Note: the PDK is modified. The flow below ran on ASAP7 with modified .lib files, in which the cells' delays, pin capacitances and power were randomly rescaled. The results are therefore not those of the original ASAP7. The other PDK files (.lef, .gds, wire RC) are unchanged.

$ cat src/rtl/mat_ops_stream_if.sv
// Request/result bundle for mat_ops_stream: operands and op select in,
// one saturated element per valid/ready handshake out, plus status.
interface mat_ops_stream_if #(
  parameter int DATA_W  = 8,
  parameter int MAX_DIM = 5,
  parameter int DIM_W   = 3
);
  localparam int FLAT_W = DATA_W * MAX_DIM * MAX_DIM;

  logic                     start;
  logic [2:0]               op_sel;
  logic [FLAT_W-1:0]        mat_a_flat;
  logic [FLAT_W-1:0]        mat_b_flat;
  logic [DIM_W-1:0]         a_m;
  logic [DIM_W-1:0]         a_n;
  logic [DIM_W-1:0]         b_m;
  logic [DIM_W-1:0]         b_n;
  logic signed [DATA_W-1:0] scalar_k;
  logic                     busy;
  logic                     res_valid;
  logic                     res_ready;
  logic signed [DATA_W-1:0] res_data;
  logic                     res_last;
  logic [DIM_W-1:0]         res_m;
  logic [DIM_W-1:0]         res_n;
  logic                     done;
  logic                     err;
  logic [1:0]               err_code;
  logic                     sat_flag;

  modport master (
    output start, op_sel, mat_a_flat, mat_b_flat, a_m, a_n, b_m, b_n,
           scalar_k, res_ready,
    input  busy, res_valid, res_data, res_last, res_m, res_n, done, err,
           err_code, sat_flag
  );

  modport slave (
    input  start, op_sel, mat_a_flat, mat_b_flat, a_m, a_n, b_m, b_n,
           scalar_k, res_ready,
    output busy, res_valid, res_data, res_last, res_m, res_n, done, err,
           err_code, sat_flag
  );
endinterface

$ cat src/rtl/mat_ops_stream.sv
// Streaming matrix unit: transpose/add/scalar/multiply, one element per handshake.
// Define MAT_OPS_STREAM_CONV_EN to add valid 2-D convolution as op 100.
module mat_ops_stream #(
  parameter int DATA_W  = 8,
  parameter int MAX_DIM = 5,
  parameter int DIM_W   = 3
) (
  input  logic              clk,
  input  logic              rst,
  mat_ops_stream_if.slave   bus
);
  localparam int NUM   = MAX_DIM * MAX_DIM;
  localparam int IDX_W = $clog2(NUM);
  localparam int ACC_W = 2 * DATA_W + $clog2(MAX_DIM) + 1;

  localparam logic [2:0] OP_TRN = 3'b000;
  localparam logic [2:0] OP_ADD = 3'b001;
  localparam logic [2:0] OP_SCL = 3'b010;
  localparam logic [2:0] OP_MUL = 3'b011;
`ifdef MAT_OPS_STREAM_CONV_EN
  localparam logic [2:0] OP_CNV = 3'b100;
`endif

  localparam logic [DIM_W-1:0]         MAXD  = DIM_W'(MAX_DIM);
  localparam logic [DIM_W-1:0]         ONE   = DIM_W'(1);
  localparam logic signed [DATA_W-1:0] D_MAX = {1'b0, {(DATA_W-1){1'b1}}};
  localparam logic signed [DATA_W-1:0] D_MIN = {1'b1, {(DATA_W-1){1'b0}}};
  localparam logic signed [ACC_W-1:0]  A_MAX = {{(ACC_W-DATA_W){1'b0}}, D_MAX};
  localparam logic signed [ACC_W-1:0]  A_MIN = {{(ACC_W-DATA_W){1'b1}}, D_MIN};

  typedef enum logic [1:0] {S_IDLE, S_CALC, S_OUT, S_FIN} state_t;

  state_t                   r_state;
  logic signed [DATA_W-1:0] r_a [NUM];
  logic signed [DATA_W-1:0] r_b [NUM];
  logic [DIM_W-1:0]         r_am, r_an, r_bn;
`ifdef MAT_OPS_STREAM_CONV_EN
  logic [DIM_W-1:0]         r_bm;
`endif
  logic [2:0]               r_op;
  logic signed [DATA_W-1:0] r_k;
  logic [DIM_W-1:0]         r_row, r_col, r_ki, r_kj;
  logic signed [ACC_W-1:0]  r_acc;
  logic                     r_busy, r_valid, r_last, r_done, r_err, r_sat;
  logic signed [DATA_W-1:0] r_data;
  logic [DIM_W-1:0]         r_res_m, r_res_n;
  logic [1:0]               r_err_code;

  logic signed [DATA_W-1:0] w_a_in [NUM];
  logic signed [DATA_W-1:0] w_b_in [NUM];

  generate
    for (genvar gi = 0; gi < NUM; gi++) begin : g_unpack
      assign w_a_in[gi] = bus.mat_a_flat[gi*DATA_W +: DATA_W];
      assign w_b_in[gi] = bus.mat_b_flat[gi*DATA_W +: DATA_W];
    end
  endgenerate

  function automatic logic [IDX_W-1:0] f_idx(input logic [DIM_W-1:0] row,
                                             input logic [DIM_W-1:0] n,
                                             input logic [DIM_W-1:0] col);
    return IDX_W'(row) * IDX_W'(n) + IDX_W'(col);
  endfunction

  // Request validation, evaluated against the live inputs while idle
  logic             w_a_bad, w_b_bad, w_uses_b, w_op_ok, w_mism;
  logic [DIM_W-1:0] w_res_m_in, w_res_n_in;
  logic [1:0]       w_chk_code;

  always_comb begin
    w_a_bad    = (bus.a_m == '0) || (bus.a_m > MAXD) || (bus.a_n == '0) || (bus.a_n > MAXD);
    w_b_bad    = (bus.b_m == '0) || (bus.b_m > MAXD) || (bus.b_n == '0) || (bus.b_n > MAXD);
    w_uses_b   = 1'b0;
    w_op_ok    = (bus.op_sel <= OP_MUL);
    w_mism     = 1'b0;
    w_res_m_in = bus.a_m;
    w_res_n_in = bus.a_n;
    case (bus.op_sel)
      OP_TRN: begin
        w_res_m_in = bus.a_n;
        w_res_n_in = bus.a_m;
      end
      OP_ADD: begin
        w_uses_b = 1'b1;
        w_mism   = (bus.a_m != bus.b_m) || (bus.a_n != bus.b_n);
      end
      OP_MUL: begin
        w_uses_b   = 1'b1;
        w_mism     = (bus.a_n != bus.b_m);
        w_res_n_in = bus.b_n;
      end
`ifdef MAT_OPS_STREAM_CONV_EN
      OP_CNV: begin
        w_uses_b   = 1'b1;
        w_op_ok    = 1'b1;
        w_mism     = (bus.b_m > bus.a_m) || (bus.b_n > bus.a_n);
        w_res_m_in = bus.a_m - bus.b_m + ONE;
        w_res_n_in = bus.a_n - bus.b_n + ONE;
      end
`endif
      default: ;
    endcase
    if (w_a_bad || (w_uses_b && w_b_bad)) w_chk_code = 2'd1;
    else if (!w_op_ok)                    w_chk_code = 2'd3;
    else if (w_mism)                      w_chk_code = 2'd2;
    else                                  w_chk_code = 2'd0;
  end

  // Operand addressing for the element (r_row, r_col) and MAC step (r_ki, r_kj)
  logic [IDX_W-1:0] w_a_idx, w_b_idx;
  logic [DIM_W-1:0] w_ki_lim, w_kj_lim;
  logic             w_mac_op;

  always_comb begin
    w_a_idx  = f_idx(r_row, r_an, r_col);
    w_b_idx  = f_idx(r_row, r_bn, r_col);
    w_ki_lim = ONE;
    w_kj_lim = r_an;
    w_mac_op = 1'b0;
    case (r_op)
      OP_TRN: w_a_idx = f_idx(r_col, r_an, r_row);
      OP_MUL: begin
        w_mac_op = 1'b1;
        w_a_idx  = f_idx(r_row, r_an, r_kj);
        w_b_idx  = f_idx(r_kj, r_bn, r_col);
      end
`ifdef MAT_OPS_STREAM_CONV_EN
      OP_CNV: begin
        w_mac_op = 1'b1;
        w_ki_lim = r_bm;
        w_kj_lim = r_bn;
        w_a_idx  = f_idx(r_row + r_ki, r_an, r_col + r_kj);
        w_b_idx  = f_idx(r_ki, r_bn, r_kj);
      end
`endif
      default: ;
    endcase
  end

  logic signed [ACC_W-1:0]  w_a_ext, w_b_ext, w_k_ext, w_prod, w_elem, w_val;
  logic                     w_mac_last, w_kj_wrap, w_elem_last, w_hi, w_lo;
  logic signed [DATA_W-1:0] w_sat_data;

  always_comb begin
    w_a_ext = {{(ACC_W-DATA_W){r_a[w_a_idx][DATA_W-1]}}, r_a[w_a_idx]};
    w_b_ext = {{(ACC_W-DATA_W){r_b[w_b_idx][DATA_W-1]}}, r_b[w_b_idx]};
    w_k_ext = {{(ACC_W-DATA_W){r_k[DATA_W-1]}}, r_k};
    w_prod  = w_a_ext * w_b_ext;
    case (r_op)
      OP_ADD:  w_elem = w_a_ext + w_b_ext;
      OP_SCL:  w_elem = w_a_ext * w_k_ext;
      default: w_elem = w_a_ext;
    endcase
    w_val       = w_mac_op ? (r_acc + w_prod) : w_elem;
    w_kj_wrap   = (r_kj == w_kj_lim - ONE);
    w_mac_last  = w_kj_wrap && (r_ki == w_ki_lim - ONE);
    w_elem_last = (r_row == r_res_m - ONE) && (r_col == r_res_n - ONE);
    w_hi        = (w_val > A_MAX);
    w_lo        = (w_val < A_MIN);
    w_sat_data  = w_hi ? D_MAX : (w_lo ? D_MIN : w_val[DATA_W-1:0]);
  end

  always_ff @(posedge clk) begin
    if (rst) begin
      r_state    <= S_IDLE;
      for (int i = 0; i < NUM; i++) begin
        r_a[i] <= '0;
        r_b[i] <= '0;
      end
      r_am       <= '0;
      r_an       <= '0;
      r_bn       <= '0;
`ifdef MAT_OPS_STREAM_CONV_EN
      r_bm       <= '0;
`endif
      r_op       <= '0;
      r_k        <= '0;
      r_row      <= '0;
      r_col      <= '0;
      r_ki       <= '0;
      r_kj       <= '0;
      r_acc      <= '0;
      r_busy     <= 1'b0;
      r_valid    <= 1'b0;
      r_last     <= 1'b0;
      r_done     <= 1'b0;
      r_err      <= 1'b0;
      r_sat      <= 1'b0;
      r_data     <= '0;
      r_res_m    <= '0;
      r_res_n    <= '0;
      r_err_code <= '0;
    end else begin
      r_done <= 1'b0;
      case (r_state)
        S_IDLE: begin
          if (bus.start) begin
            for (int i = 0; i < NUM; i++) begin
              r_a[i] <= w_a_in[i];
              r_b[i] <= w_b_in[i];
            end
            r_am  <= bus.a_m;
            r_an  <= bus.a_n;
            r_bn  <= bus.b_n;
`ifdef MAT_OPS_STREAM_CONV_EN
            r_bm  <= bus.b_m;
`endif
            r_op  <= bus.op_sel;
            r_k   <= bus.scalar_k;
            r_row <= '0;
            r_col <= '0;
            r_ki  <= '0;
            r_kj  <= '0;
            r_acc <= '0;
            r_sat <= 1'b0;
            if (w_chk_code != 2'd0) begin
              r_err      <= 1'b1;
              r_err_code <= w_chk_code;
            end else begin
              r_err      <= 1'b0;
              r_err_code <= 2'd0;
              r_busy     <= 1'b1;
              r_res_m    <= w_res_m_in;
              r_res_n    <= w_res_n_in;
              r_state    <= S_CALC;
            end
          end
        end
        S_CALC: begin
          if (w_mac_op && !w_mac_last) begin
            r_acc <= w_val;
            if (w_kj_wrap) begin
              r_kj <= '0;
              r_ki <= r_ki + ONE;
            end else begin
              r_kj <= r_kj + ONE;
            end
          end else begin
            r_acc   <= '0;
            r_ki    <= '0;
            r_kj    <= '0;
            r_data  <= w_sat_data;
            r_valid <= 1'b1;
            r_last  <= w_elem_last;
            if (w_hi || w_lo) r_sat <= 1'b1;
            r_state <= S_OUT;
          end
        end
        S_OUT: begin
          if (bus.res_ready) begin
            r_valid <= 1'b0;
            if (r_last) begin
              r_busy  <= 1'b0;
              r_done  <= 1'b1;
              r_state <= S_FIN;
            end else begin
              if (r_col == r_res_n - ONE) begin
                r_col <= '0;
                r_row <= r_row + ONE;
              end else begin
                r_col <= r_col + ONE;
              end
              r_state <= S_CALC;
            end
          end
        end
        S_FIN: r_state <= S_IDLE;
        default: r_state <= S_IDLE;
      endcase
    end
  end

  assign bus.busy      = r_busy;
  assign bus.res_valid = r_valid;
  assign bus.res_data  = r_data;
  assign bus.res_last  = r_last;
  assign bus.res_m     = r_res_m;
  assign bus.res_n     = r_res_n;
  assign bus.done      = r_done;
  assign bus.err       = r_err;
  assign bus.err_code  = r_err_code;
  assign bus.sat_flag  = r_sat;

  // r_am only feeds debug visibility of the captured request
  logic w_am_unused;
  assign w_am_unused = ^r_am;
endmodule

$ cat src/flat_wrapper.sv
// flat-port wrapper written by rule: the top's interface ports become plain ports
module mat_ops_stream_flat 
#(
  parameter int DATA_W  = 8,
  parameter int MAX_DIM = 5,
  parameter int DIM_W   = 3
)
  (clk, rst, bus_start, bus_op_sel, bus_mat_a_flat, bus_mat_b_flat, bus_a_m, bus_a_n, bus_b_m, bus_b_n, bus_scalar_k, bus_res_ready, bus_busy, bus_res_valid, bus_res_data, bus_res_last, bus_res_m, bus_res_n, bus_done, bus_err, bus_err_code, bus_sat_flag);
  mat_ops_stream_if #(.DATA_W(DATA_W), .MAX_DIM(MAX_DIM), .DIM_W(DIM_W)) bus_i ();
  input  logic clk;
  input  logic rst;
  input wire logic [$bits(bus_i.start)-1:0] bus_start;
  input wire logic [$bits(bus_i.op_sel)-1:0] bus_op_sel;
  input wire logic [$bits(bus_i.mat_a_flat)-1:0] bus_mat_a_flat;
  input wire logic [$bits(bus_i.mat_b_flat)-1:0] bus_mat_b_flat;
  input wire logic [$bits(bus_i.a_m)-1:0] bus_a_m;
  input wire logic [$bits(bus_i.a_n)-1:0] bus_a_n;
  input wire logic [$bits(bus_i.b_m)-1:0] bus_b_m;
  input wire logic [$bits(bus_i.b_n)-1:0] bus_b_n;
  input wire logic [$bits(bus_i.scalar_k)-1:0] bus_scalar_k;
  input wire logic [$bits(bus_i.res_ready)-1:0] bus_res_ready;
  output wire logic [$bits(bus_i.busy)-1:0] bus_busy;
  output wire logic [$bits(bus_i.res_valid)-1:0] bus_res_valid;
  output wire logic [$bits(bus_i.res_data)-1:0] bus_res_data;
  output wire logic [$bits(bus_i.res_last)-1:0] bus_res_last;
  output wire logic [$bits(bus_i.res_m)-1:0] bus_res_m;
  output wire logic [$bits(bus_i.res_n)-1:0] bus_res_n;
  output wire logic [$bits(bus_i.done)-1:0] bus_done;
  output wire logic [$bits(bus_i.err)-1:0] bus_err;
  output wire logic [$bits(bus_i.err_code)-1:0] bus_err_code;
  output wire logic [$bits(bus_i.sat_flag)-1:0] bus_sat_flag;
  assign bus_i.start = bus_start;
  assign bus_i.op_sel = bus_op_sel;
  assign bus_i.mat_a_flat = bus_mat_a_flat;
  assign bus_i.mat_b_flat = bus_mat_b_flat;
  assign bus_i.a_m = bus_a_m;
  assign bus_i.a_n = bus_a_n;
  assign bus_i.b_m = bus_b_m;
  assign bus_i.b_n = bus_b_n;
  assign bus_i.scalar_k = bus_scalar_k;
  assign bus_i.res_ready = bus_res_ready;
  assign bus_busy = bus_i.busy;
  assign bus_res_valid = bus_i.res_valid;
  assign bus_res_data = bus_i.res_data;
  assign bus_res_last = bus_i.res_last;
  assign bus_res_m = bus_i.res_m;
  assign bus_res_n = bus_i.res_n;
  assign bus_done = bus_i.done;
  assign bus_err = bus_i.err;
  assign bus_err_code = bus_i.err_code;
  assign bus_sat_flag = bus_i.sat_flag;
  mat_ops_stream #(.DATA_W(DATA_W), .MAX_DIM(MAX_DIM), .DIM_W(DIM_W)) u_core (.clk(clk), .rst(rst), .bus(bus_i));
endmodule
$ cat config.mk
export PLATFORM = asap7
export DESIGN_NAME = mat_ops_stream_flat
export DESIGN_NICKNAME = d
export VERILOG_FILES = /design/src/rtl/mat_ops_stream_if.sv /design/src/rtl/mat_ops_stream.sv /design/src/flat_wrapper.sv
export SDC_FILE = /design/constraint.sdc
export NUM_CORES = 1
export LEC_CHECK = 0
export ABC_AREA = 1
export BC_NLDM_LIB_FILES = /design/modified/asap7sc7p5t_AO_RVT_FF_nldm_211120.lib /design/modified/asap7sc7p5t_INVBUF_RVT_FF_nldm_220122.lib /design/modified/asap7sc7p5t_OA_RVT_FF_nldm_211120.lib /design/modified/asap7sc7p5t_SIMPLE_RVT_FF_nldm_211120.lib /design/modified/asap7sc7p5t_SEQ_RVT_FF_nldm_220123.lib
export BUFFER_PORTS_ARGS = -buffer_cell BUFx2_ASAP7_75t_R
export CAP_MARGIN = 20
export CORE_ASPECT_RATIO = 0.6
export CORE_UTILIZATION = 64
export CORNER = BC
export CTS_CLUSTER_DIAMETER = 10
export DETAILED_ROUTE_END_ITERATION = 6
export GPL_TIMING_DRIVEN = 0
export PLACE_DENSITY = 0.89
export SYNTH_ARGS = -nofsm -noshare
export SYNTH_HDL_FRONTEND = slang
export SYNTH_SLANG_ARGS = --single-unit
$ cat constraint.sdc
# times in ps, capacitances in fF
create_clock -name clk -period 4390 [get_ports clk]
set_input_delay 658.5 -clock clk [delete_from_list [all_inputs] [get_ports clk]]
set_output_delay 658.5 -clock clk [all_outputs]
set_load 0.5 [all_outputs]
$ cat asap7_excerpts/config.mk
# Excerpt of asap7/config.mk
# The design's config.mk overrides what is set with ?=.
export DONT_USE_CELLS          = *x1p*_ASAP7* *xp*_ASAP7*
export DONT_USE_CELLS          += SDF* ICG*
export MIN_ROUTING_LAYER       ?= M2
export MIN_CLK_ROUTING_LAYER   ?= M4
export MAX_ROUTING_LAYER       ?= M7
$ cat asap7_excerpts/tech.lef
# Excerpt of asap7/lef/asap7_tech_1x_201209.lef
LAYER M2
  TYPE ROUTING ;
  DIRECTION HORIZONTAL ;
  WIDTH 0.018 ;
  PITCH 0.045 0.036 ;
END M2
LAYER M3
  TYPE ROUTING ;
  DIRECTION VERTICAL ;
  PITCH 0.036 ;
  WIDTH 0.018 ;
END M3
LAYER M4
  TYPE ROUTING ;
  DIRECTION HORIZONTAL ;
  PITCH 0.048 ;
  WIDTH 0.024 ;
END M4
LAYER M5
  TYPE ROUTING ;
  DIRECTION VERTICAL ;
  PITCH 0.048 ;
  WIDTH 0.024 ;
END M5
LAYER M6
  TYPE ROUTING ;
  DIRECTION HORIZONTAL ;
  PITCH 0.064 ;
  WIDTH 0.032 ;
END M6
LAYER M7
  TYPE ROUTING ;
  DIRECTION VERTICAL ;
  PITCH 0.064 ;
  WIDTH 0.032 ;
  TYPE ROUTING ;
  DIRECTION VERTICAL ;
END M7
# Excerpt of asap7/lef/asap7sc7p5t_28_R_1x_220121a.lef
SITE asap7sc7p5t
  CLASS CORE ;
  SIZE 0.054 BY 0.270 ;
END asap7sc7p5t
$ cat asap7_excerpts/setRC.tcl
# Excerpt of asap7/setRC.tcl
# Resistance in kohm and capacitance in fF, per um of wire. Final timing uses extracted values instead.
set_layer_rc -layer M2 -resistance 4.62311E-02 -capacitance 1.84542E-01
set_layer_rc -layer M3 -resistance 3.63251E-02 -capacitance 1.53955E-01
set_layer_rc -layer M4 -resistance 2.03083E-02 -capacitance 1.89434E-01
set_layer_rc -layer M5 -resistance 1.93005E-02 -capacitance 1.71593E-01
set_layer_rc -layer M6 -resistance 1.18619E-02 -capacitance 1.76146E-01
set_layer_rc -layer M7 -resistance 1.25311E-02 -capacitance 1.47030E-01
set_wire_rc -signal -resistance 3.23151E-02 -capacitance 1.73323E-01
set_wire_rc -clock -resistance 5.13971E-02 -capacitance 1.44549E-01
$ cat asap7_excerpts/modified/cells.lib
/* modified .lib (not the original values) */
/* An excerpt, not the whole library; the values are the modified ones that the flow read. It holds,
   for a selection of cell families, the type with the most instances after synthesis (run 1). Some
   cells of the worst setup path after layout (run 1) are included. Delay tables are given for some
   arcs of that path, cut to the rows and columns near its slews and loads. The other tables are
   samples, cut to their first index points. Units and nominal conditions, the same in each file,
   are given once. Everything else is left out. */
/* /design/modified/asap7sc7p5t_AO_RVT_FF_nldm_211120.lib (modified) */
library (asap7sc7p5t_AO_RVT_FF_nldm_211120) {
  delay_model : table_lookup;
  capacitive_load_unit (1,ff);
  leakage_power_unit : "1pW";
  time_unit : "1ps";
  voltage_unit : "1V";
  nom_voltage : 0.77;
  lu_table_template (delay_template_7x7_x1) {
    variable_1 : input_net_transition;
    variable_2 : total_output_net_capacitance;
  }
  power_lut_template (power_template_7x7_x1) {
    variable_1 : input_transition_time;
    variable_2 : total_output_net_capacitance;
  }
  cell (AO21x1_ASAP7_75t_R) {
    area : 0.08748;
    pin (Y) {
      direction : output;
      function : "(A1 * A2) + (B)";
      timing () {
        related_pin : "A1";
        timing_sense : positive_unate;
        timing_type : combinational;
        cell_fall (delay_template_7x7_x1) {
          index_1 ("5, 10, 20, 40");
          index_2 ("0.72, 1.44");
          values ( \
            "20.3877, 23.5108", \
            "22.5219, 25.6432", \
            "26.635, 29.7819", \
            "32.653, 35.8707" \
          );
        }
      }
    }
    pin (A1) {
      direction : input;
      capacitance : 0.731609;
    }
    pin (A2) {
      direction : input;
      capacitance : 0.748324;
    }
    pin (B) {
      direction : input;
      capacitance : 0.748666;
    }
  }
  cell (AO22x1_ASAP7_75t_R) {
    area : 0.13122;
    leakage_power () {
      value : 61.096;
    }
    pin (Y) {
      direction : output;
      function : "(A1 * A2) + (B1 * B2)";
      internal_power () {
        related_pin : "B2";
        when : "(!A1 * !A2 * B1)";
        rise_power (power_template_7x7_x1) {
          index_1 ("5, 10");
          index_2 ("0.72, 1.44");
          values ( \
            "0.113897, 0.118554", \
            "0.110032, 0.114418" \
          );
        }
      }
    }
    pin (A1) {
      direction : input;
      capacitance : 0.489843;
    }
    pin (A2) {
      direction : input;
      capacitance : 0.53229;
    }
    pin (B1) {
      direction : input;
      capacitance : 0.518593;
    }
    pin (B2) {
      direction : input;
      capacitance : 0.550032;
    }
  }
}
/* /design/modified/asap7sc7p5t_INVBUF_RVT_FF_nldm_220122.lib (modified) */
library (asap7sc7p5t_INVBUF_RVT_FF_nldm_211120) {
  lu_table_template (delay_template_7x7_x1) {
    variable_1 : input_net_transition;
    variable_2 : total_output_net_capacitance;
  }
  power_lut_template (power_template_7x7_x1) {
    variable_1 : input_transition_time;
    variable_2 : total_output_net_capacitance;
  }
  cell (BUFx2_ASAP7_75t_R) {
    area : 0.0729;
    leakage_power () {
      value : 49.5778;
    }
    pin (Y) {
      direction : output;
      function : "A";
      timing () {
        related_pin : "A";
        timing_sense : positive_unate;
        timing_type : combinational;
        cell_fall (delay_template_7x7_x1) {
          index_1 ("20, 40, 80");
          index_2 ("5.76, 11.52, 23.04, 46.08");
          values ( \
            "34.319, 44.1137, 63.2357, 101.281", \
            "41.4376, 51.361, 70.5074, 108.522", \
            "51.2533, 61.4515, 80.5471, 118.502" \
          );
        }
      }
    }
    pin (A) {
      direction : input;
      capacitance : 0.755925;
    }
  }
  cell (INVx1_ASAP7_75t_R) {
    area : 0.04374;
    leakage_power () {
      value : 17.9389;
    }
    pin (Y) {
      direction : output;
      function : "!A";
      internal_power () {
        related_pin : "A";
        rise_power (power_template_7x7_x1) {
          index_1 ("5, 10, 20");
          index_2 ("0.72, 1.44, 2.88");
          values ( \
            "0.154553, 0.159175, 0.162968", \
            "0.148808, 0.15159, 0.154405", \
            "0.150815, 0.151902, 0.152808" \
          );
        }
      }
    }
    pin (A) {
      direction : input;
      capacitance : 0.752088;
    }
  }
  cell (INVx3_ASAP7_75t_R) {
    area : 0.0729;
    pin (Y) {
      direction : output;
      function : "!A";
      timing () {
        related_pin : "A";
        timing_sense : negative_unate;
        timing_type : combinational;
        cell_rise (delay_template_7x7_x1) {
          index_1 ("20, 40, 80");
          index_2 ("2.88, 5.76, 11.52");
          values ( \
            "9.37601, 12.8947, 18.3526", \
            "12.5344, 17.2693, 24.4375", \
            "16.8305, 23.2295, 32.6064" \
          );
        }
      }
    }
    pin (A) {
      direction : input;
      capacitance : 2.15539;
    }
  }
}
/* /design/modified/asap7sc7p5t_OA_RVT_FF_nldm_211120.lib (modified) */
library (asap7sc7p5t_OA_RVT_FF_nldm_211120) {
  lu_table_template (delay_template_7x7_x1) {
    variable_1 : input_net_transition;
    variable_2 : total_output_net_capacitance;
  }
  cell (OAI21x1_ASAP7_75t_R) {
    area : 0.11664;
    leakage_power () {
      value : 90.6589;
    }
    pin (Y) {
      direction : output;
      function : "(!A1 * !A2) + (!B)";
      timing () {
        related_pin : "A2";
        timing_sense : negative_unate;
        timing_type : combinational;
        cell_fall (delay_template_7x7_x1) {
          index_1 ("10, 20");
          index_2 ("1.44, 2.88, 5.76");
          values ( \
            "10.4337, 13.9739, 20.9683", \
            "12.2866, 16.173, 23.4245" \
          );
        }
      }
    }
    pin (A1) {
      direction : input;
      capacitance : 1.22682;
    }
    pin (A2) {
      direction : input;
      capacitance : 1.06813;
    }
    pin (B) {
      direction : input;
      capacitance : 1.3651;
    }
  }
}
/* /design/modified/asap7sc7p5t_SIMPLE_RVT_FF_nldm_211120.lib (modified) */
library (asap7sc7p5t_SIMPLE_RVT_FF_nldm_250407) {
  lu_table_template (delay_template_7x7) {
    variable_1 : input_net_transition;
    variable_2 : total_output_net_capacitance;
  }
  cell (AND3x1_ASAP7_75t_R) {
    area : 0.08748;
    cell_leakage_power : 68.3512;
    leakage_power () {
      value : 68.3512;
    }
    pin (Y) {
      direction : output;
      function : "(A * B * C)";
      timing () {
        related_pin : "C";
        timing_sense : positive_unate;
        timing_type : combinational;
        cell_rise (delay_template_7x7) {
          index_1 ("20, 40");
          index_2 ("0.72, 1.44");
          values ( \
            "20.1428, 22.9083", \
            "21.9735, 24.8163" \
          );
        }
      }
    }
    pin (A) {
      direction : input;
      capacitance : 0.93425;
    }
    pin (B) {
      direction : input;
      capacitance : 0.875799;
    }
    pin (C) {
      direction : input;
      capacitance : 0.922946;
    }
  }
  cell (FAx1_ASAP7_75t_R) {
    area : 0.20412;
    cell_leakage_power : 157.064;
    leakage_power () {
      value : 157.064;
    }
    pin (CON) {
      direction : output;
      function : "(!A * !B) + (!A * !CI) + (!B * !CI)";
    }
    pin (SN) {
      direction : output;
      function : "(A * B * !CI) + (A * !B * CI) + (!A * B * CI) + (!A * !B * !CI)";
      timing () {
        related_pin : "B";
        timing_sense : non_unate;
        timing_type : combinational;
        cell_fall (delay_template_7x7) {
          index_1 ("20, 40");
          index_2 ("0.72, 1.44");
          values ( \
            "33.9278, 44.2692", \
            "40.158, 50.9621" \
          );
        }
      }
    }
    pin (A) {
      direction : input;
      capacitance : 2.06371;
    }
    pin (B) {
      direction : input;
      capacitance : 2.2644;
    }
    pin (CI) {
      direction : input;
      capacitance : 1.6678;
    }
  }
  cell (NAND2x1_ASAP7_75t_R) {
    area : 0.08748;
    cell_leakage_power : 56.2276;
    leakage_power () {
      value : 56.2276;
    }
    pin (Y) {
      direction : output;
      function : "(!A) + (!B)";
    }
    pin (A) {
      direction : input;
      capacitance : 1.08977;
    }
    pin (B) {
      direction : input;
      capacitance : 1.09136;
    }
  }
  cell (NAND3x1_ASAP7_75t_R) {
    area : 0.16038;
    pin (Y) {
      direction : output;
      function : "(!A) + (!B) + (!C)";
      timing () {
        related_pin : "A";
        timing_sense : negative_unate;
        timing_type : combinational;
        cell_rise (delay_template_7x7) {
          index_1 ("10, 20, 40, 80, 160");
          index_2 ("1.44, 2.88, 5.76");
          values ( \
            "13.6512, 18.7957, 28.7112", \
            "17.4723, 22.9437, 32.885", \
            "22.9854, 30.0887, 41.4641", \
            "31.1394, 40.5615, 55.3276", \
            "43.8247, 56.0708, 75.3689" \
          );
        }
      }
    }
    pin (A) {
      direction : input;
      capacitance : 1.43489;
    }
    pin (B) {
      direction : input;
      capacitance : 1.39578;
    }
    pin (C) {
      direction : input;
      capacitance : 1.34674;
    }
  }
  cell (NOR2x1_ASAP7_75t_R) {
    area : 0.08748;
    cell_leakage_power : 38.5332;
    leakage_power () {
      value : 38.5332;
    }
    pin (Y) {
      direction : output;
      function : "(!A * !B)";
    }
    pin (A) {
      direction : input;
      capacitance : 1.40538;
    }
    pin (B) {
      direction : input;
      capacitance : 1.42441;
    }
  }
  cell (NOR3x1_ASAP7_75t_R) {
    area : 0.16038;
    pin (Y) {
      direction : output;
      function : "(!A * !B * !C)";
      timing () {
        related_pin : "A";
        timing_sense : negative_unate;
        timing_type : combinational;
        cell_fall (delay_template_7x7) {
          index_1 ("20, 40, 80");
          index_2 ("1.44, 2.88, 5.76");
          values ( \
            "13.2448, 17.6091, 24.9683", \
            "16.7696, 22.4333, 31.4014", \
            "21.5764, 28.8802, 40.6571" \
          );
        }
      }
    }
    pin (A) {
      direction : input;
      capacitance : 1.85145;
    }
    pin (B) {
      direction : input;
      capacitance : 1.80147;
    }
    pin (C) {
      direction : input;
      capacitance : 1.75079;
    }
  }
  cell (OR2x2_ASAP7_75t_R) {
    area : 0.08748;
    cell_leakage_power : 120.683;
    leakage_power () {
      value : 120.683;
    }
    pin (Y) {
      direction : output;
      function : "(A) + (B)";
      timing () {
        related_pin : "A";
        timing_sense : positive_unate;
        timing_type : combinational;
        cell_fall (delay_template_7x7) {
          index_1 ("20, 40");
          index_2 ("1.44, 2.88");
          values ( \
            "31.4644, 35.3204", \
            "36.865, 40.8495" \
          );
        }
      }
    }
    pin (A) {
      direction : input;
      capacitance : 0.815249;
    }
    pin (B) {
      direction : input;
      capacitance : 0.8123;
    }
  }
  cell (XOR2x2_ASAP7_75t_R) {
    area : 0.16038;
    cell_leakage_power : 146.68;
    leakage_power () {
      value : 146.68;
    }
    pin (Y) {
      direction : output;
      function : "(A * !B) + (!A * B)";
      timing () {
        related_pin : "A";
        timing_sense : non_unate;
        timing_type : combinational;
        cell_rise (delay_template_7x7) {
          index_1 ("5, 10");
          index_2 ("1.44, 2.88");
          values ( \
            "34.2675, 38.1026", \
            "36.4442, 40.2855" \
          );
        }
      }
    }
    pin (A) {
      direction : input;
      capacitance : 1.51366;
    }
    pin (B) {
      direction : input;
      capacitance : 1.64424;
    }
  }
}
/* /design/modified/asap7sc7p5t_SEQ_RVT_FF_nldm_220123.lib (modified) */
library (asap7sc7p5t_SEQ_RVT_FF_nldm_220123) {
  lu_table_template (delay_template_7x7) {
    variable_1 : input_net_transition;
    variable_2 : total_output_net_capacitance;
  }
  power_lut_template (passive_power_template_7x1) {
    variable_1 : input_transition_time;
  }
  cell (DFFHQNx1_ASAP7_75t_R) {
    area : 0.2916;
    leakage_power () {
      value : 102.475;
    }
    pin (QN) {
      direction : output;
      function : "IQN";
      timing () {
        related_pin : "CLK";
        timing_sense : non_unate;
        timing_type : rising_edge;
        cell_fall (delay_template_7x7) {
          index_1 ("10, 20, 40, 80");
          index_2 ("5.76, 11.52");
          values ( \
            "54.0322, 69.3856", \
            "56.8535, 72.2384", \
            "60.93, 76.3041", \
            "66.3157, 81.673" \
          );
        }
      }
    }
    pin (CLK) {
      direction : input;
      capacitance : 0.553331;
      internal_power () {
        when : "(!D * !QN)";
        fall_power (passive_power_template_7x1) {
          index_1 ("5, 10, 20");
          values ( \
            "0.905123, 0.897817, 0.891314" \
          );
        }
      }
    }
    pin (D) {
      direction : input;
      capacitance : 0.658631;
    }
    ff (IQN,IQNN) {
      clocked_on : "CLK";
      next_state : "!D";
    }
  }
}
Results with the modified .lib:
-- Word level (Yosys, flattened, before mapping)
Memories as Yosys holds them, arrays and structs flattened.
Index checks and enable logic that the tools add are counted.
- add/subtract/negate cells: 14
- multiply operators: 6
- order comparisons: 7
- equality and inequality tests: 23
- mux-type cells: 109
- bitwise logic cells: 54
- reduce and logical (&&, ||, !) cells: 39
- operators with widths (kind ; number):
    $mux W8 ; 52
    $pmux W20 S2 ; 2
    $mux W20 ; 3
    $or A1 B1 Y1 ; 50
    $mux W3 ; 12
    $mul A8 B8 Y16 ; 2
    $pmux W3 S2 ; 5
    $add A5 B3 Y5 ; 5
    $logic_not A3 Y1 ; 7
    $add A20 B20 Y20 ; 1
    $gt A20 B8 Y1 const B ; 1
    $lt A20 B8 Y1 const B ; 1
    $mul A3 B3 Y5 ; 4
    $mux W1 ; 19
    $mux W2 ; 9
    $add A3 B1 Y3 const B ; 4
    $gt A3 B3 Y1 const B ; 4
    $reduce_and A4 Y1 ; 3
    $ne A2 B2 Y1 const B ; 5
    $pmux W5 S2 ; 1
    $reduce_and A5 Y1 ; 2
    $add A8 B8 Y9 ; 1
    $eq A3 B2 Y1 const B ; 3
    $eq A3 B3 Y1 ; 3
    21 further kinds ; 53
- register bits: 73
- RAM bits: 400
- input port bits: 427
- output and inout bits: 22
- logic and storage cells: 274
- memories: 2
- memories (memory ; words ; bits a word ; read ports ; clocked after memory_dff ; write ports ; RTL line ; RTL):
    u_core.r_a ; 25 ; 8 ; 1 ; 0 ; 25 ; mat_ops_stream.sv:34 ; logic signed [DATA_W-1:0] r_a [NUM];
    u_core.r_b ; 25 ; 8 ; 1 ; 0 ; 25 ; mat_ops_stream.sv:35 ; logic signed [DATA_W-1:0] r_b [NUM];

-- Logic depth before layout (Yosys ltp)
Gate-level depths: netlist (run 1).
An unclocked memory read counts as a cell.
- word-level depth: 12
- depth in mapped cells: 56
- gate-level depth less buffers: 53

-- Least setup slack after synthesis (run 1)
Ideal clock, no wire load.
- kind: register to register
- start point: reg u_core.r_op[2]
- end point: reg u_core.r_data[0] (netlist: u_core.bus.res_data[0])
- library setup time: 8.0 ps
- data arrival time: 1466.0 ps
- required time: 4382.0 ps
- setup slack: 2916.0 ps
- cell stages (with the launch flop): 54
- buffers on the path: 5
- clock period less this slack: 1474.0 ps
- path through: DFFHQNx1 -> INVx3 -> NOR2x2 -> NAND2x2 -> BUFx2 -> AO21x1 -> FAx1 -> OR2x2 -> OAI21x1 -> INVx1 -> BUFx3 -> BUFx2 -> BUFx2 -> AO21x1 -> AO21x1 -> NAND2x1 -> AO21x1 -> NOR2x1 -> [18 not listed] -> OA211x2 -> NOR2x1 -> OR3x1 -> NAND2x1 -> INVx1 -> AO21x1 -> OA21x2 -> INVx1 -> AND3x1 -> OAI21x1 -> NAND3x1 -> NOR2x1 -> NAND3x1 -> NOR3x1 -> NOR2x2 -> NOR2x1 -> OAI21x1 -> INVx2
- longest elaborated chain between the ends: 9
- elaborated cells between the ends (all ways): 22
- classes of those cells: 2 x add/sub; 2 x mul; 2 x order compare; 3 x eq/ne; 7 x mux; 1 x bitwise; 3 x reduce/logical; 2 x memory
- ends and longest elaborated chain (what ; RTL line ; RTL):
    start: declaration ; mat_ops_stream.sv:40 ; logic [2:0] r_op;
    start signal: assignment ; mat_ops_stream.sv:208 ; r_op <= bus.op_sel;
    $eq A3 B2 Y1 / $logic_not A3 Y1 (equally long branches) ; - ;
    $pmux W5 S2 / $mux W5 (equally long branches) ; mat_ops_stream.sv:120 ; case (r_op)
    $mem_v2 Z25 W8 (on tied branches) ; - ;
    $mul A8 B8 Y16 (tied with other cells) ; mat_ops_stream.sv:148 ; w_prod = w_a_ext * w_b_ext;
    $add A20 B20 Y20 / $pmux W20 S2 (equally long branches) ; mat_ops_stream.sv:154, mat_ops_stream.sv:149 ;
    $mux W20 ; mat_ops_stream.sv:154 ; w_val = w_mac_op ? (r_acc + w_prod) : w_elem;
    $lt A20 B8 Y1 ; mat_ops_stream.sv:159 ; w_lo = (w_val < A_MIN);
    $mux W8 (2 in a row) ; mat_ops_stream.sv:160 ; w_sat_data = w_hi ? D_MAX : (w_lo ? D_MIN : w_val[DATA_W-1:0]);
    end signal: assignment ; mat_ops_stream.sv:242 ; r_data <= w_sat_data;
    end: declaration ; mat_ops_stream.sv:45 ; logic signed [DATA_W-1:0] r_data;
Parallel ways exist; a longest one is shown, timed or not.
A chain may end at the register's enable or synchronous reset.

-- Worst setup path in the final report (run 1)
- start point: reg u_core.r_op[2]
- end point: reg u_core.r_sat (netlist: u_core.bus.sat_flag)
- longest elaborated chain between the ends: 10
- elaborated cells between the ends (all ways): 22
- classes of those cells: 2 x add/sub; 2 x mul; 2 x order compare; 5 x eq/ne; 5 x mux; 4 x reduce/logical; 2 x memory
- ends and longest elaborated chain (what ; RTL line ; RTL):
    $eq A3 B2 Y1 / $logic_not A3 Y1 (equally long branches) ; - ;
    $pmux W5 S2 / $mux W5 (equally long branches) ; mat_ops_stream.sv:120 ;
    $mem_v2 Z25 W8 (on tied branches) ; - ;
    $mul A8 B8 Y16 (tied with other cells) ; mat_ops_stream.sv:148 ;
    $add A20 B20 Y20 / $pmux W20 S2 (equally long branches) ; mat_ops_stream.sv:154, mat_ops_stream.sv:149 ;
    $mux W20 ; mat_ops_stream.sv:154 ;
    $gt A20 B8 Y1 / $lt A20 B8 Y1 (equally long branches) ; mat_ops_stream.sv:158, mat_ops_stream.sv:159 ;
    $logic_or A1 B1 Y1 ; mat_ops_stream.sv:245 ; if (w_hi || w_lo) r_sat <= 1'b1;
    $ne A2 B1 Y1 (no line) ; - ;
    $reduce_and A4 Y1 (no line) (*) ; - ;
    end signal: assignment ; mat_ops_stream.sv:188 ; r_sat <= 1'b0;
    end signal: assignment ; mat_ops_stream.sv:215 ; r_sat <= 1'b0;
    end signal: assignment ; mat_ops_stream.sv:245 ;
    end: declaration ; mat_ops_stream.sv:44 ; logic r_busy, r_valid, r_last, r_done, r_err, r_sat;
Every way passes the cells marked *; elsewhere a longest branch is shown, timed or not.

-- Use of the excerpt's cells after synthesis (run 1)
- instances and area (cell type ; number ; area of all instances (sq um)):
    INVx1 ; 771 ; 33.724
    DFFHQNx1 ; 473 ; 137.927
    AO22x1 ; 409 ; 53.669
    AO21x1 ; 361 ; 31.580
    NOR2x1 ; 198 ; 17.321
    NAND2x1 ; 192 ; 16.796
    BUFx2 ; 185 ; 13.486
    AND3x1 ; 165 ; 14.434
    OAI21x1 ; 159 ; 18.546
    FAx1 ; 118 ; 24.086
    XOR2x2 ; 80 ; 12.830
    NAND3x1 ; 14 ; 2.245
    OR2x2 ; 9 ; 0.787
    NOR3x1 ; 7 ; 1.123
    INVx3 ; 3 ; 0.219
    types not in the excerpt (27) ; 446 ; 49.849
    total ; 3590 ; 428.623

-- Cell delays on the worst setup path of the routed design (run 1)
Extracted parasitics: loads include the wires, and delays are computed at the effective capacitance, not at the whole load.
- kind: register to register
- clock arrival at the launching flip-flop: 117.3 ps
- arc by arc (cell type ; timing arc ; transitions ; input wire delay (ps) ; input transition (ps) ; fanout ; output load (fF) ; cell delay (ps)):
    DFFHQNx1 ; CLK -> QN ; rise -> fall ; 0.0 ; 25.3 ; 5 ; 6.56 ; 59.8
    INVx3 ; A -> Y ; fall -> rise ; 0.4 ; 45.3 ; 6 ; 8.99 ; 21.8
    NOR2x2 ; B -> Y ; rise -> fall ; 0.6 ; 29.7 ; 3 ; 5.21 ; 17.7
    NAND2x2 ; B -> Y ; fall -> rise ; 0.5 ; 30.1 ; 7 ; 7.70 ; 28.6
    BUFx2 ; A -> Y ; rise -> rise ; 1.0 ; 41.2 ; 10 ; 13.54 ; 52.6
    AO21x1 ; A2 -> Y ; rise -> rise ; 2.9 ; 65.5 ; 1 ; 3.39 ; 40.9
    FAx1 ; B -> SN ; rise -> fall ; 0.7 ; 34.9 ; 1 ; 1.16 ; 44.9
    OR2x2 ; A -> Y ; fall -> fall ; 0.1 ; 30.5 ; 1 ; 1.39 ; 34.1
    OAI21x1 ; B -> Y ; fall -> rise ; 0.1 ; 13.9 ; 5 ; 7.21 ; 19.4
    INVx1 ; A -> Y ; rise -> fall ; 1.5 ; 59.2 ; 3 ; 3.70 ; 23.7
    BUFx3 ; A -> Y ; fall -> fall ; 0.3 ; 31.6 ; 10 ; 12.64 ; 41.0
    BUFx2 ; A -> Y ; fall -> fall ; 2.8 ; 37.9 ; 10 ; 12.27 ; 50.4
    [30 not listed] ; - ; - ; - ; - ; - ; - ; -
    AO21x1 ; A1 -> Y ; fall -> fall ; 0.1 ; 10.2 ; 1 ; 0.74 ; 22.6
    OA21x2 ; A2 -> Y ; fall -> fall ; 0.1 ; 10.7 ; 2 ; 2.77 ; 25.0
    INVx1 ; A -> Y ; fall -> rise ; 0.2 ; 14.1 ; 3 ; 4.12 ; 17.0
    AND3x1 ; C -> Y ; rise -> rise ; 0.3 ; 27.7 ; 1 ; 1.29 ; 23.0
    OAI21x1 ; A2 -> Y ; rise -> fall ; 0.2 ; 13.7 ; 3 ; 3.80 ; 16.9
    NAND3x1 ; A -> Y ; fall -> rise ; 0.4 ; 43.9 ; 1 ; 1.54 ; 24.3
    NOR2x1 ; B -> Y ; rise -> fall ; 0.1 ; 29.6 ; 1 ; 1.56 ; 14.0
    NAND3x1 ; A -> Y ; fall -> rise ; 0.1 ; 20.9 ; 1 ; 1.91 ; 19.5
    NOR3x1 ; A -> Y ; rise -> fall ; 0.1 ; 42.2 ; 1 ; 2.98 ; 23.0
    NOR2x2 ; B -> Y ; fall -> rise ; 0.3 ; 26.8 ; 8 ; 12.24 ; 27.9
    OAI21x1 ; A1 -> Y ; rise -> fall ; 2.3 ; 50.2 ; 1 ; 1.34 ; 14.0
    AOI21x1 ; A2 -> Y ; fall -> rise ; 0.1 ; 18.5 ; 1 ; 0.76 ; 14.9
- data arrival time: 1763.0 ps
- required time: 4490.1 ps
- setup slack: 2727.1 ps

Results with the modified .lib:
==> results.md, run 1 <==
* Drt drc at 0
* Antenna diode count at 0
* Routing usage on M4 at 8.71%
* Count of synthesis-stage warnings from yosys at 15
* Endpoint type of the worst setup path: register
* Sort of element at the start of the critical path: register
* Final cell count without fillers at 4,256
* Clock Path Buffers at 3
* Remaining max-slew budget at the tightest pin at 49.1%
* Number of endpoints failing setup at the final stage at 0
* Total buffers and inverters traversed by the critical path at 13
* Final Cycle Share at 37.9%
* Vias at 34,521
* Total Power Consumption at 0.511 mW
* Final Hold Vio Count at 0
* Fill cell count at 3,345
* Global routing M3 resource utilization at 31.1%
* Pin count of the biggest net entering global routing at 33
* Overall die width at 35.4 microns
* Detailed-routed wire length on M3 at 4850 microns
* Clock tree from TritonCTS: built
* Crit Path Max Fanout at 10
* Post-detailed-route via-to-cell ratio at 8.11
* H-tree depth at 1
* Number of global-route vias before repair at 30,766
* Global route total overflow at 0
* Power density relative to cell area at 1070 nW/um^2
* Worst-skew pair later-pin latency at 125 ps
* Tightest Hold Check Type: register to register
* Register bit total from synthesis at 473
* Detailed Place HPWL at 9360 microns
* Number of top-level pins at 449
* Max rail drop VDD at 0.000492 V
* Unrepaired setup endpoints after global routing: no
* # Max-Cap Violations at 0
* Reg clk slew, reported paths at 26 ps
* DRT M2 WL at 3820 microns
* Overall routed net length at 11,600 microns
* Routed wire per std cell at 2.71 microns
* First-pass GRT wire length at 17,000 microns
* Total Die Area at 781 sq um
* Placeable core area at 658 sq um
* Die Span Y at 22.0 microns
* Final #Nets at 4,605
* Period minus WS final at 1663 ps
* Sequential standard cell area at 138 sq um
* Cell area after synthesis at 429 sq um
* Number of max-slew violations in the final report at 0
* Resized Gates After CTS at 0
* Mapped Avg Cell Area at 0.119 sq um
* Cell chosen for the clock root: BUFx8_ASAP7_75t_R
* Worst Tran Pin Value at 163 ps
* Number of instances in the synthesized netlist at 3,590
* Leakage power total at 238 nW
* DRT antenna net count at 0
* Count of routing violations after the opening detailed-route iteration at 790
* Highest attainable clock frequency at 601 MHz
* Routed M4 length at 2260 microns
* Required time of the worst setup path at 4490 ps
* Setup Crit Path Kind: register to register
* Total CTS buffers at 20
* Layer with the highest usage: M2
* Sinks on Clock Net at 473
* Highest-delay cell along the critical path: FAx1_ASAP7_75t_R
* M2 demand-to-capacity share in global routing at 41.0%
* Synthesized net count at 4,135
* Outcome: finished, final reports clean
* Area Overhead vs Synth at 10.9%
* CP delay by family, top: simple AND/OR/NAND/NOR gates
* Data arrival time of the critical path at 1763 ps
* Area taken by multi-input logic gates at 240 sq um
* Largest stage delay on the critical path at 82 ps
* Fraction of the yosys area taken by sequential cells at 32.2%
* Starting utilization of the core area at 65.2%
* Count of distinct cell types in the synthesized netlist at 42
* First-pass DRT Iterations at 5
* Number of placement rows at 73
* Buffer count from post-CTS setup fixing at 0
* Post-route clock skew at 19.0 ps
* Setup Total Neg Slack at 0 ps
* Count of buffers inserted at the top-level ports at 448
* Global-route total usage across every layer at 17.3%
* Worst path most repeated cell: INVx1_ASAP7_75t_R
* Share of final-layout standard cells stronger than drive strength 1 at 26.7%
* Routability-driven placement congestion ratio at 0.658
* Cell count after placement at 4,221
* Quantity of hold-fixing buffers added after cts at 0
-- cells in the mapped netlist (all sizes together) --
cell type | n | area share (%)
AND2 | 127 | 2.6
AND3 | 165 | 3.4
AND4 | 8 | 0.19
AND5 | 1 | 0.027
AO21 | 361 | 7.4
AO22 | 409 | 13
AO221 | 18 | 0.61
AO32 | 22 | 0.60
AOI21 | 26 | 0.71
AOI211 | 3 | 0.12
AOI22 | 8 | 0.27
BUF | 212 | 3.8
DFFHQN | 473 | 32
FA | 118 | 5.6
INV | 784 | 8.1
MAJ | 11 | 0.34
NAND2 | 206 | 4.4
NAND3 | 15 | 0.59
NOR2 | 204 | 4.2
NOR3 | 8 | 0.33
OA21 | 78 | 1.9
OA211 | 21 | 0.57
OA22 | 10 | 0.34
OAI21 | 159 | 4.3
OAI22 | 12 | 0.41
OR2 | 9 | 0.18
OR3 | 3 | 0.061
OR4 | 7 | 0.17
OR5 | 6 | 0.16
XNOR2 | 26 | 0.97
XOR2 | 80 | 3.0
-- sequential cells by signal, summed over array words and instances, names as in the netlist, 2 cells and up --
name                 count
u_core.bus.res_m         3
u_core.r_op              3
u_core.r_b             200
u_core.r_kj              3
u_core.r_state           2
u_core.r_an              3
u_core.r_ki              3
u_core.r_col             3
u_core.r_row             3
u_core.bus.err_code      2
u_core.r_k               8
u_core.r_a             200
u_core.r_acc            20
u_core.bus.res_data      8
u_core.bus.res_n         3
u_core.r_bn              3
-- layout make-up --
type	count	area share [%]
inverter	784	7.26
buffer	212	3.42
clock buffer	26	1.46
sequential	473	29.0
multi-input combinational	2121	50.5
timing repair buffer	448	6.87
tap	183	1.12
clock inverter	9	0.380
-- stage by stage --
| step | worst slack (ps) | area [sq um] | util [%] | hold WS [ps] |
|---|---|---|---|---|
| final | 2727 | 475 | 72.3 | 45.2 |
| after global routing | 2668 | 475 | 72.3 | 47.7 |
| after CTS | 2745 | 475 | 72.3 | 45.1 |
| after detailed placement | 2754 | 467 | 70.9 | 44.2 |
| after global placement | 2765 | 467 | 70.9 | 43.6 |
| after floorplan | 2916 | 429 | - | 41.9 |
-- layout by cell type (no fill, tap or decap), drive strengths merged, types with 80 or more instances in the layout --
master	instances
AND2	127
AND3	165
AO21	361
AO22	409
BUF	686
DFFHQN	473
FA	118
INV	790
NAND2	206
NOR2	204
OAI21	159
XOR2	80
-- report_power, final --
part           internal (mW)  total, mW  switching [mW]
combinational         0.0659      0.169           0.103
clock                 0.0586      0.123          0.0641
sequential             0.214      0.219         0.00525
-- worst register-to-register path: cells and delay by family (launching register included) --
family                   cells  stage delay, ps
XOR/XNOR                     2              94
flip-flops                   1              60
adder cells (fa/ha/maj)      5             275
AO/OA/AOI/OAI               13             334
AND/OR/NAND/NOR             19             480
buffers and inverters       13             403
-- cells by family (layout without fill, tap and decap cells) --
group / count (synthesis) / in the layout / share of synthesized area (%)
flops: 473 / 473 / 32.2
xor+xnor: 106 / 106 / 3.97
buf+inv: 996 / 1479 / 11.8
fa+ha+maj: 129 / 129 / 5.96
simple gates: 759 / 759 / 16.3
compound gates: 1127 / 1127 / 29.7
-- worst paths after layout --
kind / cells after the start / endpoint / slack [ps] / startpoint
max reg2reg: 52 / u_core.bus.sat_flag / 2727 / u_core.r_op[2]
min reg2reg: 1 / u_core.bus.sat_flag / 45 / u_core.bus.sat_flag
min: 1 / u_core.bus.sat_flag / 45 / u_core.bus.sat_flag
max: 52 / u_core.bus.sat_flag / 2727 / u_core.r_op[2]
-- metal layers --
| layer | vias up | share of wire, % |
|---|---|---|
| M2 | 18031 | 33 |
| M7 | - | 0 |
| M5 | 28 | 5.1 |
| M3 | 3507 | 42 |
| M6 | 0 | 0.27 |
| M1 | 12416 | - |
| M4 | 539 | 20 |
(Power assumes the default switching activity.)
==> run 2: changes to the inputs <==
Settings changed: CORE_UTILIZATION 64 to 53, PLACE_DENSITY 0.89 to 0.79.
Clock period 4390 ps to 1340 ps, I/O delays scaled along.
Results with the modified .lib:
==> run 2 against run 1 <==
Against the previous run:
- the run now ends with negative setup slack unresolved
- critical path depth down 1
- maximum frequency up 18%
- sequential share of layout area decreased by 1.1 points
- cell area grew 4.2%
- flip-flop and latch count did not move
- final cell count is 3.5% higher
- clock skew grew 2.7 ps
- combinational power increased to 3.5 times the previous value
- first-iteration DRC count fell by 8.6%
- register-to-register slack got worse by 2800 ps
- routed wire length up 12%
- non-clock buffer count is 126 higher
==> results.md, run 2 (same netlist as run 1, synthesis figures left out) <==
* Clock tree from TritonCTS: built (unchanged)
* H-tree depth at 1 (unchanged)
* Overall routed net length at 13,000 microns (was 11,600 microns)
* Area Overhead vs Synth at 15.6% (was 10.9%)
* Routed wire per std cell at 2.94 microns (was 2.71 microns)
* Routed M4 length at 2720 microns (was 2260 microns)
* Highest attainable clock frequency at 710 MHz (was 601 MHz)
* Period minus WS final at 1408 ps (was 1663 ps)
* Post-route clock skew at 21.7 ps (was 19.0 ps)
* Worst-skew pair later-pin latency at 129 ps (was 125 ps)
* Drt drc at 0 (unchanged)
* Setup Total Neg Slack at -540 ps (was 0 ps)
* Detailed-routed wire length on M3 at 5190 microns (was 4850 microns)
* Highest-delay cell along the critical path: FAx1_ASAP7_75t_R (unchanged)
* Sequential standard cell area at 138 sq um (about the same)
* # Max-Cap Violations at 0 (unchanged)
* Number of max-slew violations in the final report at 0 (unchanged)
* Vias at 35,405 (was 34,521)
* Endpoint type of the worst setup path: register (unchanged)
* Count of routing violations after the opening detailed-route iteration at 722 (was 790)
* Sinks on Clock Net at 473 (unchanged)
* Most common cell after layout, fill and taps aside: INVx1_ASAP7_75t_R (unchanged)
* Pin count of the biggest net entering global routing at 35 (was 33)
* DRT M2 WL at 4450 microns (was 3820 microns)
* Number of top-level pins at 449 (unchanged)
* Total Die Area at 930 sq um (was 781 sq um)
* Fill cell count at 4,239 (was 3,345)
* Crit Path Max Fanout at 10 (unchanged)
* Final cell utilization of the core at 61.8% (was 72.3%)
* Final #Nets at 4,732 (was 4,605)
* Remaining max-slew budget at the tightest pin at 63.5% (was 49.1%)
* Final Hold Vio Count at 0 (unchanged)
* Tightest Hold Check Type: register to register (unchanged)
* CP delay by family, top: simple AND/OR/NAND/NOR gates (unchanged)
* Worst path most repeated cell: NOR2x1_ASAP7_75t_R (was INVx1_ASAP7_75t_R)
* Registers with the most flip-flops: u_core.r_a: 200 flops, u_core.r_b: 200 flops, u_core.r_acc: 20 flops (unchanged)
* Overall die width at 38.7 microns (was 35.4 microns)
* Leakage power total at 254 nW (was 238 nW)
* Clock Path Buffers at 3 (unchanged)
* Share of final-layout standard cells stronger than drive strength 1 at 30.2% (was 26.7%)
* First-pass GRT wire length at 18,600 microns (was 17,000 microns)
* Total buffers and inverters traversed by the critical path at 10 (was 13)
* Antenna diode count at 0 (unchanged)
* Number of global-route vias before repair at 30,955 (was 30,766)
* Setup Crit Path Kind: register to register (unchanged)
* Unrepaired setup endpoints after global routing: yes (was no)
* Number of placement rows at 81 (was 73)
* Data arrival time of the critical path at 1512 ps (was 1763 ps)
* Sort of element at the start of the critical path: register (unchanged)
* Global-route total usage across every layer at 16.3% (was 17.3%)
* Final Cycle Share at 105% (was 37.9%)
* Power density relative to cell area at 3530 nW/um^2 (was 1070 nW/um^2)
* Reg clk slew, reported paths at 27 ps (was 26 ps)
* Worst hold margin at 44.4 ps (was 45.2 ps)
* Area taken by multi-input logic gates at 242 sq um (was 240 sq um)
* Failing checks: negative setup slack
* Routability-driven placement congestion ratio at 0.649 (was 0.658)
* Total CTS buffers at 21 (was 20)
* Worst Tran Pin Value at 117 ps (was 163 ps)
* DRT antenna net count at 0 (unchanged)
* Count of buffers inserted at the top-level ports at 448 (unchanged)
* Cell chosen for the clock root: BUFx8_ASAP7_75t_R (unchanged)
* Max rail drop VDD at 0.00167 V (was 0.000492 V)
* Post-detailed-route via-to-cell ratio at 8.04 (was 8.11)
* Starting utilization of the core area at 53.5% (was 65.2%)
* Fin worst setup slack at -68.1 ps (was 2727 ps)
* Placeable core area at 802 sq um (was 658 sq um)
* Top sig layer: M6 (unchanged)
* Outcome: finished with violations (was finished, final reports clean)
* Global route total overflow at 0 (unchanged)
* Detailed Place HPWL at 10,400 microns (was 9360 microns)
* Required time of the worst setup path at 1444 ps (was 4490 ps)
* Number of endpoints failing setup at the final stage at 10 (was 0)
* First-pass DRT Iterations at 4 (was 5)
* Largest stage delay on the critical path at 60 ps (was 82 ps)
* Die Span Y at 24.0 microns (was 22.0 microns)
* Highest-count cells in the layout ignoring fill and taps: 755 x INVx1_ASAP7_75t_R, 575 x BUFx2_ASAP7_75t_R, 465 x DFFHQNx1_ASAP7_75t_R (was 774 x INVx1_ASAP7_75t_R, 633 x BUFx2_ASAP7_75t_R, 473 x DFFHQNx1_ASAP7_75t_R)
-- run 2: worst reg2reg max path, delay by kind of cell (launching register included) --
family | cells | stage delay [ps]
AO/OA/AOI/OAI | 13 | 324
XOR/XNOR | 3 | 141
adder cells (fa/ha/maj) | 4 | 174
buffers and inverters | 10 | 272
flip-flops | 1 | 45
AND/OR/NAND/NOR | 21 | 435
-- run 2: power breakdown --
part	internal, mW	leakage (nW)	switching [mW]
logic	0.246	196	0.352
registers	0.702	52.4	0.0175
clock network	0.209	5.00	0.220
total	1.16	254	0.590
-- run 2: metal layers --
metal  track usage, %  vias up
M3               27.3     3565
M7                  0        -
M4               9.27      488
M1                  -    12664
M2               40.3    18660
M6              0.251        0
M5               4.03       28
-- run 2: cell type report --
class,instances,share of cell area (%)
buffer,204,3.89
clock buffer,27,1.51
clock inverter,11,0.553
inverter,784,7.05
multi-input combinational,2121,48.8
sequential,473,27.9
tap,203,1.19
timing repair buffer,582,9.17
-- run 2: stage by stage --
| step | std cells | power (mW) | area (sq um) | setup WS [ps] |
|---|---|---|---|---|
| 2_1_floorplan | 3590 | 1.20 | 430 | -27.8 |
| 3_3_place_gp | 4241 | 1.29 | 469 | -168 |
| 3_5_place_dp | 4241 | 1.30 | 469 | -176 |
| 4_1_cts | 4369 | 1.73 | 491 | -41.1 |
| 5_1_grt | 4405 | 1.78 | 495 | -96.9 |
| 6_report | 4405 | 1.75 | 495 | -68.1 |
-- run 2: path summary, 6_finish.rpt --
kind	from	endpoint	slack [ps]	depth (start not counted)
max	u_core.r_bn[1]	u_core.bus.sat_flag	-68	51
min	u_core.bus.sat_flag	u_core.bus.sat_flag	44	1
max reg2reg	u_core.r_bn[1]	u_core.bus.sat_flag	-68	51
min reg2reg	u_core.bus.sat_flag	u_core.bus.sat_flag	44	1
-- run 2: what timing repair did --
action / 4_1_cts / 5_1_grt
gates cloned: 1 / 0
setup endpoints to repair: 17 / 15
resized for setup: 100 / 28
hold buffers: 0 / 0
pin swaps: 62 / 63
setup buffers: 97 / 36
hold endpoints to repair: 0 / 0
==> run 3: changes to the inputs <==
Settings changed: ABC_AREA 1 to default, CORE_UTILIZATION 53 to 54, PLACE_DENSITY 0.79 to 0.81.
Results with the modified .lib:
==> run 3 against run 2 <==
Against the previous run:
- the flow still finishes with violations (negative setup slack)
- first-iteration DRC count is 56% higher
- cell area increased by 6.4%
- critical path depth shrank 8
- synthesized cell count is 1.3% higher
==> results.md, run 3 <==
* Total CTS buffers at 22 (was 21)
* Total Die Area at 974 sq um (was 930 sq um)
* Registers with the most flip-flops: u_core.r_a: 200 flops, u_core.r_b: 200 flops, u_core.r_acc: 20 flops (unchanged)
* Area Overhead vs Synth at 14.9% (was 15.6%)
* Number of max-slew violations in the final report at 0 (unchanged)
* First-pass DRT Iterations at 5 (was 4)
* Remaining max-slew budget at the tightest pin at 66.6% (was 63.5%)
* Most instantiated flip-flop cell in the synthesis netlist: DFFHQNx1_ASAP7_75t_R (unchanged)
* Sort of element at the start of the critical path: register (unchanged)
* Largest area contributor in the synthesized netlist: DFFHQNx1_ASAP7_75t_R (unchanged)
* Switching Fraction at 44.6% (was 33.8%)
* Setup Slack @ Placement at -301 ps (was -176 ps)
* Post-route clock skew at 17.5 ps (was 21.7 ps)
* Pin count of the biggest net entering global routing at 34 (was 35)
* Worst min-delay path startpoint: u_core.r_acc[7] (was u_core.bus.sat_flag)
* Starting utilization of the core area at 54.4% (was 53.5%)
* Unrepaired setup endpoints after global routing: yes (unchanged)
* Cell-internal power at 2.37 mW (was 1.16 mW)
* Register bit total from synthesis at 473 (unchanged)
* Highest attainable clock frequency at 669 MHz (was 710 MHz)
* Antenna diode count at 0 (unchanged)
* Number of placement rows at 83 (was 81)
* Period minus WS final at 1495 ps (was 1408 ps)
* Number of top-level pins at 449 (unchanged)
* Vias at 39,469 (was 35,405)
* Fraction of the yosys area taken by sequential cells at 30.1% (was 32.2%)
* Cell chosen for the clock root: BUFx8_ASAP7_75t_R (unchanged)
* Global-route total usage across every layer at 17.4% (was 16.3%)
* Highest-delay cell along the critical path: FAx1_ASAP7_75t_R (unchanged)
* Routability-driven placement congestion ratio at 0.689 (was 0.649)
* Clock network power share at 10.0% (was 24.6%)
* Cell types with the highest counts after synthesis: 531 x OA211x2_ASAP7_75t_R, 473 x DFFHQNx1_ASAP7_75t_R, 457 x NAND2x1_ASAP7_75t_R (was 771 x INVx1_ASAP7_75t_R, 473 x DFFHQNx1_ASAP7_75t_R, 409 x AO22x1_ASAP7_75t_R)
* Final Hold Vio Count at 0 (unchanged)
* Endpoint type of the worst setup path: register (unchanged)
* Mapped Avg Cell Area at 0.126 sq um (was 0.119 sq um)
* Length in cells of the worst reg-to-reg path at 43 (was 51)
* Count of buffers inserted at the top-level ports at 447 (was 448)
* Detailed Place HPWL at 11,400 microns (was 10,400 microns)
* H-tree depth at 1 (unchanged)
* Power density relative to cell area at 8120 nW/um^2 (was 3530 nW/um^2)
* DRT antenna net count at 0 (unchanged)
* Count of distinct cell types in the synthesized netlist at 50 (was 42)
* Most common cell after layout, fill and taps aside: BUFx2_ASAP7_75t_R (was INVx1_ASAP7_75t_R)
* Overall die width at 39.6 microns (was 38.7 microns)
* Number of instances in the synthesized netlist at 3,637 (was 3,590)
* Die Span Y at 24.6 microns (was 24.0 microns)
* Worst Tran Pin Value at 107 ps (was 117 ps)
* Post-synth ARST share at 0% (unchanged)
* Share of final-layout standard cells stronger than drive strength 1 at 51.5% (was 30.2%)
* # Max-Cap Violations at 0 (unchanged)
* Global route total overflow at 0 (unchanged)
* Most common cell in the netlist: OA211x2_ASAP7_75t_R (was INVx1_ASAP7_75t_R)
* Total Power Consumption at 4.28 mW (was 1.75 mW)
* Proportion of power drawn by combinational gates at 71.1% (was 34.2%)
* Crit Path Max Fanout at 10 (unchanged)
* Overall routed net length at 14,700 microns (was 13,000 microns)
* Drt drc at 0 (unchanged)
* Number of global-route vias before repair at 33,790 (was 30,955)
* Quantity of hold-fixing buffers added after cts at 0 (unchanged)
* Count of routing violations after the opening detailed-route iteration at 1,124 (was 722)
* Tightest Hold Check Type: register to register (unchanged)
* Clock Path Buffers at 3 (unchanged)
* Cell area after synthesis at 459 sq um (was 429 sq um)
* Routed wire per std cell at 3.31 microns (was 2.94 microns)
* Required time of the worst setup path at 1449 ps (was 1444 ps)
* Clock tree from TritonCTS: built (unchanged)
* Count of synthesis-stage warnings from yosys at 15 (unchanged)
* Post-detailed-route via-to-cell ratio at 8.87 (was 8.04)
* Fin worst setup slack at -155 ps (was -68.1 ps)
* Register-to-register path setup slack at -155 ps (was -68 ps)
* Placeable core area at 842 sq um (was 802 sq um)
* Hold depth at 2 (was 1)
* Failing checks: negative setup slack (unchanged)
* Number of endpoints failing setup at the final stage at 16 (was 10)
* Setup Crit Path Kind: register to register (unchanged)
* Data arrival time of the critical path at 1605 ps (was 1512 ps)
* Max rail drop VDD at 0.00727 V (was 0.00167 V)
* Worst-skew pair later-pin latency at 128 ps (was 129 ps)
* Switch Pwr at 1.91 mW (was 0.590 mW)
* Hold-critical path endpoint: u_core.r_acc[7] (was u_core.bus.sat_flag)
* Top cell type's share of synthesized area at 30.1% (was 32.2%)
* Sinks on Clock Net at 473 (unchanged)
* Leakage power total at 304 nW (was 254 nW)
* Reg clk slew, reported paths at 29 ps (was 27 ps)
* Final #Nets at 4,776 (was 4,732)
* Top area cells in the synthesized netlist: DFFHQNx1_ASAP7_75t_R 30%, OA211x2_ASAP7_75t_R 14%, NAND2x1_ASAP7_75t_R 8.7%, FAx1_ASAP7_75t_R 5.3%, AND2x2_ASAP7_75t_R 4.9% (was DFFHQNx1_ASAP7_75t_R 32%, AO22x1_ASAP7_75t_R 13%, INVx1_ASAP7_75t_R 7.9%, AO21x1_ASAP7_75t_R 7.4%, FAx1_ASAP7_75t_R 5.6%)
* R2R Path Start: u_core.r_bn[0] (was u_core.r_bn[1])
* Worst R2R End: u_core.bus.res_data[4] (was u_core.bus.sat_flag)
* Sequential fraction of design power at 18.9% (was 41.2%)
* Highest-count cells in the layout ignoring fill and taps: 654 x BUFx2_ASAP7_75t_R, 531 x OA211x2_ASAP7_75t_R, 466 x DFFHQNx1_ASAP7_75t_R (was 755 x INVx1_ASAP7_75t_R, 575 x BUFx2_ASAP7_75t_R, 465 x DFFHQNx1_ASAP7_75t_R)
* Largest stage delay on the critical path at 66 ps (was 60 ps)
* Synthesized net count at 4,182 (was 4,135)
* Worst path most repeated cell: MAJx2_ASAP7_75t_R (was NOR2x1_ASAP7_75t_R)
* First-pass GRT wire length at 20,800 microns (was 18,600 microns)
* Outcome: finished with violations (unchanged)
* Final Cycle Share at 112% (was 105%)
## run 3: cell count changes in the layout (fill, tap and decap cells not counted), sizes merged, moves of 77 or more
| cell | change |
|---|---|
| OA211 | +510 |
| OAI21 | -144 |
| XNOR2 | +85 |
| NAND2 | +251 |
| AO22 | -396 |
| NOR2 | -81 |
| AND2 | +129 |
| OR3 | +120 |
| BUF | +98 |
| AO21 | -169 |
| OR2 | +77 |
| INV | -529 |
## run 3: stage by stage
stage / cell area, sq um / instances / hold slack [ps] / TNS, ps / util, %
after floorplan: 462 / 3637 / 52.2 / -1695 / -
after global placement: 501 / 4292 / 53.9 / -4082 / 59.4
after detailed placement: 501 / 4292 / 53.9 / -4160 / 59.4
after CTS: 524 / 4425 / 54.5 / -1394 / 62.2
after global routing: 527 / 4452 / 56.4 / -2012 / 62.6
final: 527 / 4452 / 55.0 / -1707 / 62.6
## run 3: power by group through the flow
stage	clock [mW]	sequential [mW]	combinational (mW)
after floorplan	0	0.824	2.43
after global placement	0	0.834	2.72
after detailed placement	0	0.834	2.74
after CTS	0.423	0.809	2.90
after global routing	0.438	0.814	3.12
final	0.427	0.811	3.04
## run 3: how the worst max path moves through the flow
stage                                   endpoint  slack (ps)           start
after floorplan           u_core.bus.res_data[0]        -159  u_core.r_op[1]
after global placement    u_core.bus.res_data[3]        -297  u_core.r_op[1]
final                     u_core.bus.res_data[4]        -155  u_core.r_bn[0]
after CTS                 u_core.bus.res_data[0]        -138  u_core.r_bn[0]
after detailed placement  u_core.bus.res_data[3]        -301  u_core.r_op[1]
after global routing      u_core.bus.res_data[3]        -173  u_core.r_bn[0]
## run 3: final cells by class
class	count	area [sq um]
repair buffers	579	44.9
well taps	208	6.07
fillers	4311	315
clock inverters	13	3.35
flip-flops and latches	473	138
multi-input cells	2592	287
clock buffers	24	6.91
inverters	255	11.4
plain buffers	308	29.3
## run 3: worst max-delay path: cells and delay by family, from the launching register on
kind | cells | cell delay (ps)
flip-flops | 1 | 60
adder cells (fa/ha/maj) | 13 | 411
buffers and inverters | 10 | 288
XOR/XNOR | 6 | 275
AO/OA/AOI/OAI | 10 | 286
AND/OR/NAND/NOR | 4 | 131
## run 3: per-layer routing
layer / wire (microns) / vias to the layer above / GRT usage (%)
M4: 3280 / 588 / 10.4
M3: 5830 / 4462 / 28.7
M7: 3 / - / 0
M5: 677 / 65 / 4.53
M6: 106 / 2 / 0.821
M2: 4820 / 20797 / 42.3
M1: - / 13555 / -
## run 3: timing repair
action                     in CTS  in global routing
pin swaps                      77                 78
gates resized for setup       153                 30
setup buffers                  92                 33
setup endpoints to repair      21                 17
cloned                          8                  0
## run 3: cells by family after synthesis
family                   Yosys count  synth area share, %
AO/OA/AOI/OAI                   1001                 25.5
XOR/XNOR                         151                 5.28
adder cells (fa/ha/maj)          171                 6.77
buffers and inverters            572                 7.66
flip-flops                       473                 30.1
AND/OR/NAND/NOR                 1269                 24.8
